==> config.mk <==
export PLATFORM = ihp-sg13g2
export DESIGN_NAME = pc_gen_flat
export DESIGN_NICKNAME = d
export VERILOG_FILES = /design/src/rtl/pc_gen_if.sv /design/src/rtl/pc_gen.sv /design/src/flat_wrapper.sv
export SDC_FILE = /design/constraint.sdc
export NUM_CORES = 1
export LEC_CHECK = 0
export BUFFER_PORTS_ARGS = -buffer_cell sg13g2_buf_4
export CORE_MARGIN = 20
export CORE_UTILIZATION = 34
export DETAILED_ROUTE_END_ITERATION = 7
export PLACE_DENSITY_LB_ADDON = 0.3
export SLEW_MARGIN = 10
export SYNTH_ARGS = -nofsm -noshare
export SYNTH_HDL_FRONTEND = slang
export SYNTH_SLANG_ARGS = --single-unit
==> constraint.sdc <==
create_clock -name clk -period 1.65 [get_ports clk]
set_input_delay 0 -clock clk [delete_from_list [all_inputs] [get_ports clk]]
set_output_delay 0 -clock clk [all_outputs]
set_load 0.005 [all_outputs]
==> src/rtl/pc_gen_if.sv <==
// Fetch-side handshake between the PC generator and instruction fetch.
// The generator presents pc/pc_plus/pc_valid and fetch answers with if_ready.
interface pc_gen_if #(
    parameter int unsigned ADDR_W = 32
);
    logic [ADDR_W-1:0] pc;
    logic [ADDR_W-1:0] pc_plus;
    logic              pc_valid;
    logic              if_ready;

    modport master (
        output pc,
        output pc_plus,
        output pc_valid,
        input  if_ready
    );

    modport slave (
        input  pc,
        input  pc_plus,
        input  pc_valid,
        output if_ready
    );
endinterface

==> src/rtl/pc_gen.sv <==
// Fetch-stage program-counter generator with prioritised redirects, a latched
// pending branch for the delay-slot case, and misaligned-fetch (AdEL) flagging.
module pc_gen #(
    parameter int unsigned       ADDR_W      = 32,
    parameter logic [ADDR_W-1:0] RESET_VEC   = ADDR_W'(32'hBFC0_0000),
    parameter logic [ADDR_W-1:0] EXC_VEC     = ADDR_W'(32'hBFC0_0380),
    parameter int unsigned       INC         = 4,
    parameter bit                ALIGN_CHECK = 1'b1
) (
    input  logic              clk,
    input  logic              rst,
    input  logic              stall,
    input  logic              br_taken,
    input  logic [ADDR_W-1:0] br_target,
    input  logic              exc_req,
    input  logic              eret_req,
    input  logic [ADDR_W-1:0] epc,
    output logic              adel,
    output logic              br_pending,
    pc_gen_if.master          fetch
);

    localparam logic [ADDR_W-1:0] INC_W = ADDR_W'(INC);

    typedef enum logic {
        RST_HOLD = 1'b0,
        RUN      = 1'b1
    } state_t;

    state_t            state_q, state_d;
    logic [ADDR_W-1:0] pc_q, pc_d;
    logic              pc_valid_q, pc_valid_d;
    logic              br_pending_q, br_pending_d;
    logic [ADDR_W-1:0] pend_target_q, pend_target_d;
    logic [ADDR_W-1:0] pc_plus;
    logic              accept;

    assign pc_plus = pc_q + INC_W;
    assign accept  = pc_valid_q & fetch.if_ready & ~stall;

    // Exception and ERET redirect even without accept, killing the in-flight fetch;
    // a branch seen without accept waits until the delay-slot fetch is taken.
    always_comb begin
        state_d       = state_q;
        pc_d          = pc_q;
        pc_valid_d    = pc_valid_q;
        br_pending_d  = br_pending_q;
        pend_target_d = pend_target_q;
        case (state_q)
            RST_HOLD: begin
                state_d    = RUN;
                pc_valid_d = 1'b1;
            end
            RUN: begin
                if (exc_req) begin
                    pc_d          = EXC_VEC;
                    br_pending_d  = 1'b0;
                    pend_target_d = '0;
                end else if (eret_req) begin
                    pc_d          = epc;
                    br_pending_d  = 1'b0;
                    pend_target_d = '0;
                end else if (accept && br_taken) begin
                    pc_d          = br_target;
                    br_pending_d  = 1'b0;
                    pend_target_d = '0;
                end else if (accept && br_pending_q) begin
                    pc_d          = pend_target_q;
                    br_pending_d  = 1'b0;
                    pend_target_d = '0;
                end else if (accept) begin
                    pc_d = pc_plus;
                end else if (br_taken) begin
                    br_pending_d  = 1'b1;
                    pend_target_d = br_target;
                end
            end
        endcase
    end

    always_ff @(posedge clk) begin
        if (rst) begin
            state_q       <= RST_HOLD;
            pc_q          <= RESET_VEC;
            pc_valid_q    <= 1'b0;
            br_pending_q  <= 1'b0;
            pend_target_q <= '0;
        end else begin
            state_q       <= state_d;
            pc_q          <= pc_d;
            pc_valid_q    <= pc_valid_d;
            br_pending_q  <= br_pending_d;
            pend_target_q <= pend_target_d;
        end
    end

    assign fetch.pc       = pc_q;
    assign fetch.pc_plus  = pc_plus;
    assign fetch.pc_valid = pc_valid_q;
    assign br_pending     = br_pending_q;
    assign adel           = ALIGN_CHECK & pc_valid_q & (pc_q[1:0] != 2'b00);

endmodule

==> src/flat_wrapper.sv <==
// flat-port wrapper written by rule: the top's interface ports become plain ports
module pc_gen_flat 
#(
    parameter int unsigned       ADDR_W      = 32,
    parameter logic [ADDR_W-1:0] RESET_VEC   = ADDR_W'(32'hBFC0_0000),
    parameter logic [ADDR_W-1:0] EXC_VEC     = ADDR_W'(32'hBFC0_0380),
    parameter int unsigned       INC         = 4,
    parameter bit                ALIGN_CHECK = 1'b1
)
  (clk, rst, stall, br_taken, br_target, exc_req, eret_req, epc, adel, br_pending, fetch_pc, fetch_pc_plus, fetch_pc_valid, fetch_if_ready);
  pc_gen_if #(.ADDR_W(ADDR_W)) fetch_i ();
  input  logic clk;
  input  logic rst;
  input  logic stall;
  input  logic br_taken;
  input  logic [ADDR_W-1:0] br_target;
  input  logic exc_req;
  input  logic eret_req;
  input  logic [ADDR_W-1:0] epc;
  output logic adel;
  output logic br_pending;
  output wire logic [$bits(fetch_i.pc)-1:0] fetch_pc;
  output wire logic [$bits(fetch_i.pc_plus)-1:0] fetch_pc_plus;
  output wire logic [$bits(fetch_i.pc_valid)-1:0] fetch_pc_valid;
  input wire logic [$bits(fetch_i.if_ready)-1:0] fetch_if_ready;
  assign fetch_pc = fetch_i.pc;
  assign fetch_pc_plus = fetch_i.pc_plus;
  assign fetch_pc_valid = fetch_i.pc_valid;
  assign fetch_i.if_ready = fetch_if_ready;
  pc_gen #(.ADDR_W(ADDR_W), .RESET_VEC(RESET_VEC), .EXC_VEC(EXC_VEC), .INC(INC), .ALIGN_CHECK(ALIGN_CHECK)) u_core (.clk(clk), .rst(rst), .stall(stall), .br_taken(br_taken), .br_target(br_target), .exc_req(exc_req), .eret_req(eret_req), .epc(epc), .adel(adel), .br_pending(br_pending), .fetch(fetch_i));
endmodule
==> impl_summary.md, run 1 <==
Outcome
The flow ran to the end, but the final reports show violations. The checks that failed: max-fanout violations.

Finish
The ratio of cells with drive above 1 in the final layout is between 10% and 20%. The net count of the finished layout is 1017. At the end of the flow the core is filled with cells to about 51%. Compared with the post-synthesis result, the final layout area differs by 47.5%.

The finished cells cover 0.0132 mm2. The number of antenna diodes in the final layout is 0.

Synthesis
The flop and latch count out of synthesis is 67. Synthesis instantiated 34 different standard cells from the library. In the synthesized netlist, the cells that appear most often are sg13g2_dfrbpq_1, sg13g2_o21ai_1, sg13g2_nor2_1, sg13g2_a22oi_1, sg13g2_nand2_1.

Ranked by total cell area, the synthesized netlist is headed by sg13g2_dfrbpq_1, sg13g2_a22oi_1, sg13g2_o21ai_1, sg13g2_nor2_1, sg13g2_nand2_1. For this run, the leading register cell type out of synthesis is sg13g2_dfrbpq_1. The cell type with the highest aggregate area in the netlist is sg13g2_dfrbpq_1.

The most used standard cell by instance count after synthesis is sg13g2_dfrbpq_1. The per-instance average area after synthesis is roughly 14 um2. The cell area after technology mapping is 0.00893 mm2. For this run, the number of Yosys warnings is 1. The cell count after synthesis is 648. Of the synthesized area, sequential elements account for 36.8%. The top cell type by area accounts for 36.8% of the synthesized area.

Clocking
The largest buffer count on any clock path is 2. The H-tree was split into 4 levels. Clock tree synthesis selected as its root buffer the cell sg13g2_buf_8.

Counting every sink on the clock net gives 67. The number of buffers created by CTS is 17. The TritonCTS clock tree is built. The worst-skew pair later-pin latency is 0.30 ns.

After clock tree synthesis, the clock-pin slew on the worst setup and hold paths is around 0.030 ns.

Routing
The via count is 5853. After detailed routing, the number of vias per cell comes to approximately 6.1. The number of detailed-route iterations in the first pass is 5. The initial DRC count is 451.

The mean routed wirelength per cell is 29.4 um. The final antenna-violating net count is 0. For this run, design rule violations remaining after detail routing come to 0. For this block, the routed nets add up to 28.2 mm of wire.

Timing
For the final routed database, the setup TNS stands at 0 ns. The max-fanout violation count is 1. Subtracting the final worst setup slack from the clock period gives between 1.5 and 2 ns. The final-report max-slew violation count was 0. Setup violations remaining at the end of the flow were counted as 0. The top achievable clock speed is approximately 640 MHz. Setup repair after global routing left no endpoint under its margin. The worst clock skew on the final layout is 0.00249 ns.

The share of the clock period used by the worst path is a little over nine tenths. At the pin with the least slew margin, the transition time is 0.470 ns. The final number of hold-violating endpoints is 0. The worst pin sits at a relative slew slack of around four fifths. Across all setup checks in the final design, the least slack found is about 0.09 ns.

Power
VDD sags by at most 14.2 mV. The total power per unit cell area is about 370 mW/mm2. The analysis attributes to cell leakage a power of 867 nW. The total power is 4.89 mW.

Hold path
In this run the worst hold path is classified as in -> reg.

Critical path
At the worst endpoint, the arrival time is 1.56 ns. The kind of launch point of the worst setup path is a flop. The classification of the worst setup path is reg -> out. In this run the register-to-register setup slack is 0.13 ns. The maximum fanout along the worst path is 7. At the worst endpoint, the required time is 1.65 ns. The worst setup path is captured at a primary output.

Floorplan
The initial utilization of the core area, before any placement, comes to a little over a third. The placeable core region is ~0.026 mm2. The number of I/O pins is 138. The die area is 0.0408 mm2.

In this run the vertical extent of the chip is 202 um. The floorplan die width is 202 um. The row count is 42. The number of tapcells is 0.

GRT
The initial antenna violation count came to 0. Across every metal layer, demand over resource in global routing totals between 9 and 10%. The via count of the first global-routing pass is between 5000 and 6000. For this run the aggregate overflow at the end of global routing stands at 0. The first global-routing pass estimated 41.9 mm of wire. The maximum number of pins on one net before global-route repair is 17.

Placed design
Detailed placement finished with a half-perimeter wire length of around 23 mm. The congestion estimate from routability-driven global placement came to about 0.54. The area of placed instances is about 0.011 mm2. The pre-CTS setup slack is 0.0849 ns.

Port buffering added between 100 and 150 buffers.

Flow run
Across the run, the number of max-cap violations was 0.
-- report_power, final --
group          switching [mW]  internal, mW
Sequential             0.0295          2.22
Combinational           0.266         0.280
Clock                   0.618          1.47
Total                   0.913          3.97
-- through the flow --
stage | cells | hold slack [ns]
4_1_cts | 945 | 0.00701
5_1_grt | 957 | 0.00268
2_1_floorplan | 714 | 0.114
3_3_place_gp | 867 | 0.188
6_report | 957 | 0.0252
3_5_place_dp | 867 | 0.192
-- final cells by class --
cell class | count | area [um2]
multi-input combinational | 465 | 4780
inverter | 42 | 230
clock buffer | 17 | 749
sequential | 67 | 3280
clock inverter | 13 | 70.8
timing repair buffer | 286 | 3570
tie | 67 | 486
fill | 1542 | 12500
-- cells in the final DEF (no fill, tap or decap), types with 21 or more instances in the layout --
master,n
sg13g2_a21oi_1,32
sg13g2_nand4_1,25
sg13g2_nand3_1,21
sg13g2_nand2_1,49
sg13g2_buf_4,138
sg13g2_nor2_1,52
sg13g2_dlygate4sd3_1,48
sg13g2_buf_1,86
sg13g2_o21ai_1,58
sg13g2_inv_1,54
sg13g2_tiehi,67
sg13g2_a22oi_1,50
sg13g2_a221oi_1,21
sg13g2_dfrbpq_1,66
-- flip-flops by register name, summed over array words and instances (netlist names) --
signal                 flops
u_core.fetch.pc           32
u_core.pend_target_q      32
u_core.br_pending          1
u_core.fetch.pc_valid      1
u_core.state_q             1
-- logic make-up after synthesis --
| kind of cell | share of synthesized area [%] |
|---|---|
| simple gates | 28.2 |
| compound gates | 20.2 |
| buf+inv | 10.2 |
| flops | 36.8 |
| xor+xnor | 3.90 |
| mux | 0.610 |
| other cells | 0.0813 |
-- worst max-delay path, stage by stage, from the launching register on --
cell and delay, ns:
sg13g2_dfrbpq_1 0.26, sg13g2_nand4_1 0.13, sg13g2_buf_2 0.14, sg13g2_nor3_2 0.11
sg13g2_buf_8 0.11, sg13g2_buf_8 0.07, sg13g2_nand4_1 0.18, sg13g2_xnor2_1 0.14
sg13g2_buf_4 0.12
-- path summary, 6_finish.rpt --
path | startpoint | end | cells past startpoint
worst max-delay path | u_core.fetch.pc[3] | fetch_pc_plus[30] | 8
worst min-delay path | epc[13] | u_core.fetch.pc[13] | 5
worst min register to register | u_core.pend_target_q[8] | u_core.pend_target_q[8] | 2
worst max register to register | u_core.fetch.pc_valid | u_core.fetch.pc[16] | 8
-- repair_timing --
item                       CTS  global route
setup endpoints to repair    4            19
hold buffers                48             0
pin swaps                    0             9
hold endpoints to repair    47             0
setup buffers                0            12
gates resized for setup      1            11
-- layer usage --
| metal | GRT usage [%] | routed length (um) |
|---|---|---|
| Metal3 | 14.8 | 12900 |
| Metal4 | 0 | 1400 |
| Metal5 | 0 | 24 |
| Metal2 | 22.5 | 13900 |
No activity file was read; power rests on OpenSTA's default activity.
==> inputs of run 2 (changes only) <==
--- a/config.mk
+++ b/config.mk
@@ -6,10 +6,12 @@
 export NUM_CORES = 1
 export LEC_CHECK = 0
 export BUFFER_PORTS_ARGS = -buffer_cell sg13g2_buf_4
+export CORE_ASPECT_RATIO = 1.4
 export CORE_MARGIN = 20
 export CORE_UTILIZATION = 34
 export DETAILED_ROUTE_END_ITERATION = 7
 export PLACE_DENSITY_LB_ADDON = 0.3
+export REMOVE_ABC_BUFFERS = 1
 export SLEW_MARGIN = 10
 export SYNTH_ARGS = -nofsm -noshare
 export SYNTH_HDL_FRONTEND = slang
==> run 2 against run 1 <==
Net effect:
- the run still ends with max-fanout violations unresolved
- clock-buffer cell count did not move
- power grew 0.66%
- routed wire length fell by 0.16%
- sequential share of layout area fell by 0.089 points
- worst hold slack worse by 0.015 ns
- sequential cell count stayed put
- via count rose by 0.80%
- non-clock buffer count grew 4
- final area rose by 0.52%
- largest cell class unchanged
- largest power group unchanged
==> impl_summary.md, run 2 (same netlist as run 1, synthesis figures left out) <==
Outcome
The flow ran to the end, but the final reports show violations. The checks that failed: max-fanout violations.

Timing
The top achievable clock speed is 636 MHz (-0.80%). The transition at the pin with the smallest max-transition slack is 0.342 ns (-0.128 ns). The final number of hold-violating endpoints is 0 (unchanged). The setup-violating endpoint count in the final report is 0 (unchanged).

The share of the clock period used by the worst path is 95.4% (+0.76 points). The worst clock skew on the final layout came to 0.00971 ns (+0.00721 ns). The max-fanout violation count is 1 (unchanged). The normalized max-slew margin is 86.4% (+5.1 points). The clock period minus final worst setup slack is 1.57 ns (+0.0126 ns).

The final-report max-slew violation count is 0 (unchanged).

GRT
The first-pass GRT wire length is 42.1 mm (+0.55%). The via count of the first global-routing pass came to 5902 (+0.72%). The initial antenna violation count is 0 (unchanged). The total routing resource utilization after global routing was 9.24% (+0.13 points).

The maximum number of pins on one net before global-route repair was 17 (unchanged). The total global routing overflow is 0 (unchanged).

Finish
Compared with the post-synthesis result, the final layout area differs by 48.2%. The leading cell type in the layout, fill and taps excluded is sg13g2_buf_4. The final non-filler cell total is 961 (+0.42%). The ratio of cells with drive above 1 in the final layout is 20.0% (+0.54 points). The net count of the finished layout came to 1021 (+0.39%). In the layout the commonest cells are sg13g2_buf_4, sg13g2_buf_1, sg13g2_tiehi. The final instance area is 0.0132 mm2 (+0.52%). The count of antenna diodes in the layout was 0 (unchanged).

Floorplan
The number of I/O pins is 138 (unchanged). The floorplan die width came to 177 um (-12%). The row count is 50 (+19%).

The number of tapcells came to 0 (unchanged). The height of the die is 232 um (+15%). The die area is 0.0410 mm2 (+0.45%).

The starting utilization of the core area came to 34.6% (-0.11 points). The placeable core region is 0.0258 mm2 (+0.33%).

Placed design
The count of buffers inserted at the top-level ports was 137 (unchanged). The total instance count after detailed placement is 870 (+0.35%). The HPWL after detailed placement came to 23.0 mm (+0.39%). The last weighted congestion value of the routability-driven placer is 0.533 (-1.8%).

The area of placed instances was 0.0114 mm2 (+0.48%).

Critical path
The critical path data required time was 1.65 ns (about the same). The worst setup path is captured at a primary output. The critical path goes through nand4_1 -> buf_4 -> or4_1 -> or4_1 -> xnor2_1 -> buf_4. The cell with the largest stage delay on the worst path is sg13g2_or4_1.

The worst path arrival time was 1.57 ns (about the same). The kind of launch point of the worst setup path is a flop. The maximum cell stage delay along the critical path is 0.27 ns (about the same).

The maximum fanout along the worst path is 6 (-1). In this run the critical register-to-register path is launched from u_core.fetch.pc_valid. The critical path is of the reg -> out type. The kind of cell with the highest combined delay along the critical path is simple AND/OR/NAND/NOR gates. The launch point of the critical path is u_core.fetch.pc[20]. The buffering stage count on the worst path with inverters included is 2 (-2).

Clocking
The largest buffer count on any clock path is 2 (unchanged). TritonCTS built the clock tree. The worst-skew pair later-pin latency was 0.30 ns (about the same). The register clock-pin slew on the reported worst setup and hold paths was 0.03 ns (about the same). The number of H-tree levels came to 4 (unchanged). The tree is rooted in a sg13g2_buf_8. The number of buffers created by CTS is 17 (unchanged). The sink count of the clock tree is 67 (unchanged).

Power
The total power per unit cell area is 372 mW/mm2 (+0.14%). The leakage power of the design is 874 nW (+0.77%). The worst voltage drop across the vdd grid is 11.6 mV (-19%).

Routing
The detail-routed via count per cell is 6.14 (+0.38%). The final wirelength is 28.1 mm (-0.16%). The post-route DRC violation count is 0 (unchanged). The final antenna-violating net count is 0 (unchanged). The mean routed wirelength per cell was 29.3 um (-0.58%).

The initial DRC count is 400 (-11%). The detailed router used layers up to and including Metal5. The length of routed Metal4 wiring is 1.85 mm (+32%). The Metal2 wire length is 14.2 mm (+2.4%). The number of detailed-route iterations in the first pass is 4 (-1). The detailed-routed wire length on Metal3 is 12.1 mm (-6.5%). The via count is 5900 (+0.80%).

Flow run
The number of max-cap violations is 0 (unchanged).

Hold path
The path class of the tightest hold or removal check is in -> reg. The startpoint identified for the worst hold timing path is epc[20].
-- run 2: worst min-delay path, cell delays in order --
cell and delay (ns):
sg13g2_buf_4 0.06, sg13g2_nor2_1 0.06, sg13g2_nor4_1 0.04, sg13g2_a21o_1 0.11
-- run 2: report_power, final --
group	total, mW	internal [mW]	switching, mW
registers	2.25	2.22	0.0242
clock network	2.12	1.47	0.645
logic	0.555	0.286	0.269
total	4.92	3.98	0.939
-- run 2: final timing paths --
| check | end | slack (ns) | cells past startpoint |
|---|---|---|---|
| worst max-delay path | fetch_pc_plus[31] | 0.08 | 6 |
| worst min-delay path | u_core.fetch.pc[20] | 0.01 | 4 |
| worst max register to register | u_core.fetch.pc[16] | 0.09 | 7 |
| worst min register to register | u_core.pend_target_q[7] | 0.32 | 2 |
-- run 2: repair_timing --
item / in CTS / in global routing
gates resized for setup: 3 / 10
setup buffers: 0 / 10
endpoints found under the hold margin: 49 / 0
pin swaps: 2 / 11
endpoints found under the setup margin: 3 / 17
hold buffers: 51 / 0
-- run 2: area by class of cell --
cell class              instances  area (um2)
multi-input cells             465        4760
repair buffers                290        3650
clock buffers                  17         749
inverters                      42         230
flip-flops and latches         67        3290
fillers                      1534       12500
clock inverters                13        70.8
tie cells                      67         486
-- run 2: per-layer routing --
layer / GRT usage [%] / up-vias
Metal1: - / 2918
Metal4: 0.415 / 8
Metal2: 23.6 / 2723
Metal3: 14.0 / 251
Metal5: 0 / -
-- run 2: through the flow --
stage | hold slack, ns | setup TNS, ns | power [mW] | setup WS, ns | util (%)
5_1_grt | 0.0115 | -0.0153 | 5.06 | -0.0137 | 51.4
2_1_floorplan | 0.0527 | -36.67 | 2.43 | -0.684 | -
6_report | 0.0102 | 0 | 4.92 | 0.0766 | 51.4
3_3_place_gp | 0.184 | 0 | 2.74 | 0.237 | 44.4
3_5_place_dp | 0.189 | 0 | 2.74 | 0.217 | 44.4
4_1_cts | 0.00164 | 0 | 4.94 | 0.00271 | 50.9
==> inputs of run 3 (changes only) <==
==> constraint.sdc (replaced) <==
create_clock -name clk -period 1.8 [get_ports clk]
set_input_delay 0 -clock clk [delete_from_list [all_inputs] [get_ports clk]]
set_output_delay 0 -clock clk [all_outputs]
set_load 0.005 [all_outputs]
==> run 3 against run 2 <==
Net effect:
- cell count is 2.2% lower
- routed wire length is 0.20% higher
- critical path type unchanged
- the flow still finishes with violations (max-fanout violations)
- global-route usage is 0.070 points lower
- largest cell class unchanged
- setup slack better by 0.082 ns
==> impl_summary.md, run 3 (same netlist as run 1, synthesis figures left out) <==
Critical path
The maximum fanout along the worst path is 6 (unchanged). In this run the critical register-to-register path is launched from u_core.fetch.pc_valid. The maximum cell stage delay along the critical path came to 0.31 ns (+0.04 ns).

The sort of element at the end of the critical path is a primary output. The signal on the critical path passes through nand4_1 -> or4_1 -> nor3_1 -> xor2_1 -> buf_4. The worst path arrival time is 1.64 ns (+0.07 ns).

The critical path data required time is 1.80 ns (+0.15 ns). The number of cells traversed by the worst register-to-register path is 6 (-1). The setup slack of the most critical reg-to-reg path is 0.19 ns (+0.10 ns). The classification of the worst setup path is reg -> out.

The launch point of the critical path is u_core.fetch.pc[20]. The worst register-to-register path ends at u_core.fetch.pc[27]. The slowest stage of the critical path belongs to the cell sg13g2_or4_1.

The kind of launch point of the worst setup path is a flop.

Clocking
The sink count of the clock tree is 67 (unchanged). The TritonCTS clock tree is built. The number of buffers created by CTS is 17 (unchanged). The register clock-pin slew on the reported worst setup and hold paths is 0.03 ns (about the same). The worst-skew pair later-pin latency is 0.30 ns (about the same). The largest buffer count on any clock path came to 2 (unchanged).

The number of H-tree levels is 4 (unchanged). The root cell of the clock tree is sg13g2_buf_8.

Routing
The post-route DRC violation count is 0 (unchanged). The via count came to 5898 (-0.034%). The final wirelength is 28.2 mm (+0.20%). The mean routed wirelength per cell is 30.0 um (+2.4%).

The detailed-routed wire length on Metal3 is 11.8 mm (-2.2%). The number of detailed-route iterations in the first pass was 4 (unchanged). The detail-routed via count per cell is 6.27 (+2.2%). The length of routed Metal4 wiring came to 1.71 mm (-7.8%).

The Metal2 wire length is 14.7 mm (+3.3%). The final antenna-violating net count came to 0 (unchanged). The initial DRC count was 384 (-4.0%).

Flow run
The number of max-cap violations came to 0 (unchanged).

Timing
The worst-case setup margin in the final layout came to 0.159 ns (+0.0822 ns). The worst clock skew on the final layout was 0.00566 ns (-0.00404 ns). The final critical path takes up approximately 90% of the cycle.

The top achievable clock speed is 609 MHz. The final-report max-slew violation count is 0 (unchanged). The clock period minus final worst setup slack is roughly 1.6 ns. The worst hold margin is 0.0135 ns (+0.00325 ns).

The final number of hold-violating endpoints is 0 (unchanged). The setup-violating endpoint count in the final report is 0 (unchanged). The total negative slack is 0 ns (unchanged). The max-fanout violation count is 1 (unchanged).

The transition at the pin with the smallest max-transition slack is 0.573 ns (+0.231 ns). Setup repair after global routing left no endpoint under its margin. The normalized max-slew margin came to 77.2% (-9.2 points).

Finish
In the layout the commonest cells are sg13g2_buf_4, sg13g2_buf_1, sg13g2_dfrbpq_1, sg13g2_tiehi, sg13g2_o21ai_1. The final-layout fill cell count came to 1559 (+1.6%). The net count of the finished layout came to 1000 (-2.1%). The count of antenna diodes in the layout is 0 (unchanged).

The ratio of cells with drive above 1 in the final layout is 18.3% (-1.7 points). The library cell used most frequently in the layout, excluding fill and tap cells, is sg13g2_buf_4. Relative to the synthesized area, the layout overhead comes to 45.1%.

GRT
The maximum number of pins on one net before global-route repair is 17 (unchanged). The total routing resource utilization after global routing is 9.17% (-0.070 points). The total global routing overflow was 0 (unchanged). The first-pass GRT wire length is 41.6 mm (-1.2%). The initial antenna violation count is 0 (unchanged). The via count of the first global-routing pass was 5751 (-2.6%).

Hold path
The number of cells on the worst hold path is 3 (-1). The critical hold path startpoint is epc[10]. The hold path endpoint is u_core.fetch.pc[10]. The worst min-delay path category is in -> reg.

Floorplan
The die area is 0.0410 mm2 (unchanged). The number of tapcells came to 0 (unchanged). The placeable core region is 0.0258 mm2 (unchanged). The number of I/O pins is 138 (unchanged). The starting utilization of the core area is 34.6% (unchanged). The floorplan die width is 177 um (unchanged).

The row count was 50 (unchanged). The height of the die is 232 um (unchanged).

Placed design
The last weighted congestion value of the routability-driven placer is 0.528 (-1.1%). The HPWL after detailed placement is 23.2 mm (+0.97%). The pre-CTS setup slack was 0.198 ns (-0.0187 ns).

The count of buffers inserted at the top-level ports is 137 (unchanged).

Outcome
The final reports fail on max-fanout violations. The flow ran to the end, but the final reports show violations.

Power
The total power per unit cell area came to 347 mW/mm2 (-6.7%). The leakage power of the design is 881 nW (+0.79%). The worst voltage drop across the vdd grid is 3.79 mV (-67%).
-- run 3: worst max path at each step --
stage / to / slack, ns / cells after the start
floorplan: u_core.pend_target_q[0] / -0.53 / 5
global placement: u_core.fetch.pc[27] / 0.26 / 6
detailed placement: u_core.fetch.pc[27] / 0.20 / 6
CTS: fetch_pc_plus[27] / 0.1 / 6
global route: u_core.fetch.pc[27] / 0.02 / 6
finish: fetch_pc_plus[29] / 0.16 / 5
-- run 3: stage by stage --
step	utilization, %	instances	area, um2	power, mW
after CTS	50.1	936	12900	4.50
final	50.3	940	13000	4.49
after global routing	50.3	940	13000	4.61
after floorplan	-	641	8730	2.23
after global placement	44.1	861	11400	2.50
after detailed placement	44.1	861	11400	2.51
-- run 3: worst max-delay path: cells and delay by family, from the launching register on --
kind	cells	cell delay [ns]
simple gates	3	0.80
flops	1	0.28
xor+xnor	1	0.16
buf+inv	1	0.11
-- run 3: report_power, final --
group          internal, mW  switching [mW]  total [mW]
clock                  1.35           0.586        1.94
sequential             2.03          0.0260        2.06
combinational         0.252           0.242       0.494
total                  3.64           0.854        4.49
-- run 3: layout make-up --
type | instances | area, um2 | share of cell area, %
clock buffer | 17 | 749 | 5.79
clock inverter | 13 | 70.8 | 0.546
inverter | 42 | 230 | 1.78
multi-input combinational | 465 | 4730 | 36.5
sequential | 67 | 3280 | 25.3
tie | 67 | 486 | 3.75
timing repair buffer | 269 | 3400 | 26.3
-- run 3: repair_timing --
item,4_1_cts,5_1_grt
hold buffers,45,0
endpoints found under the setup margin,0,2
gates resized for setup,0,0
hold endpoints to repair,46,0
setup buffers,0,4
-- run 3: routing by layer --
| metal | track usage [%] | vias to the layer above | part of all wire, % |
|---|---|---|---|
| Metal1 | - | 2875 | - |
| Metal2 | 24.2 | 2754 | 52 |
| Metal4 | 0.208 | 7 | 6.0 |
| Metal5 | 0 | - | 0.13 |
| Metal3 | 13.5 | 262 | 42 |
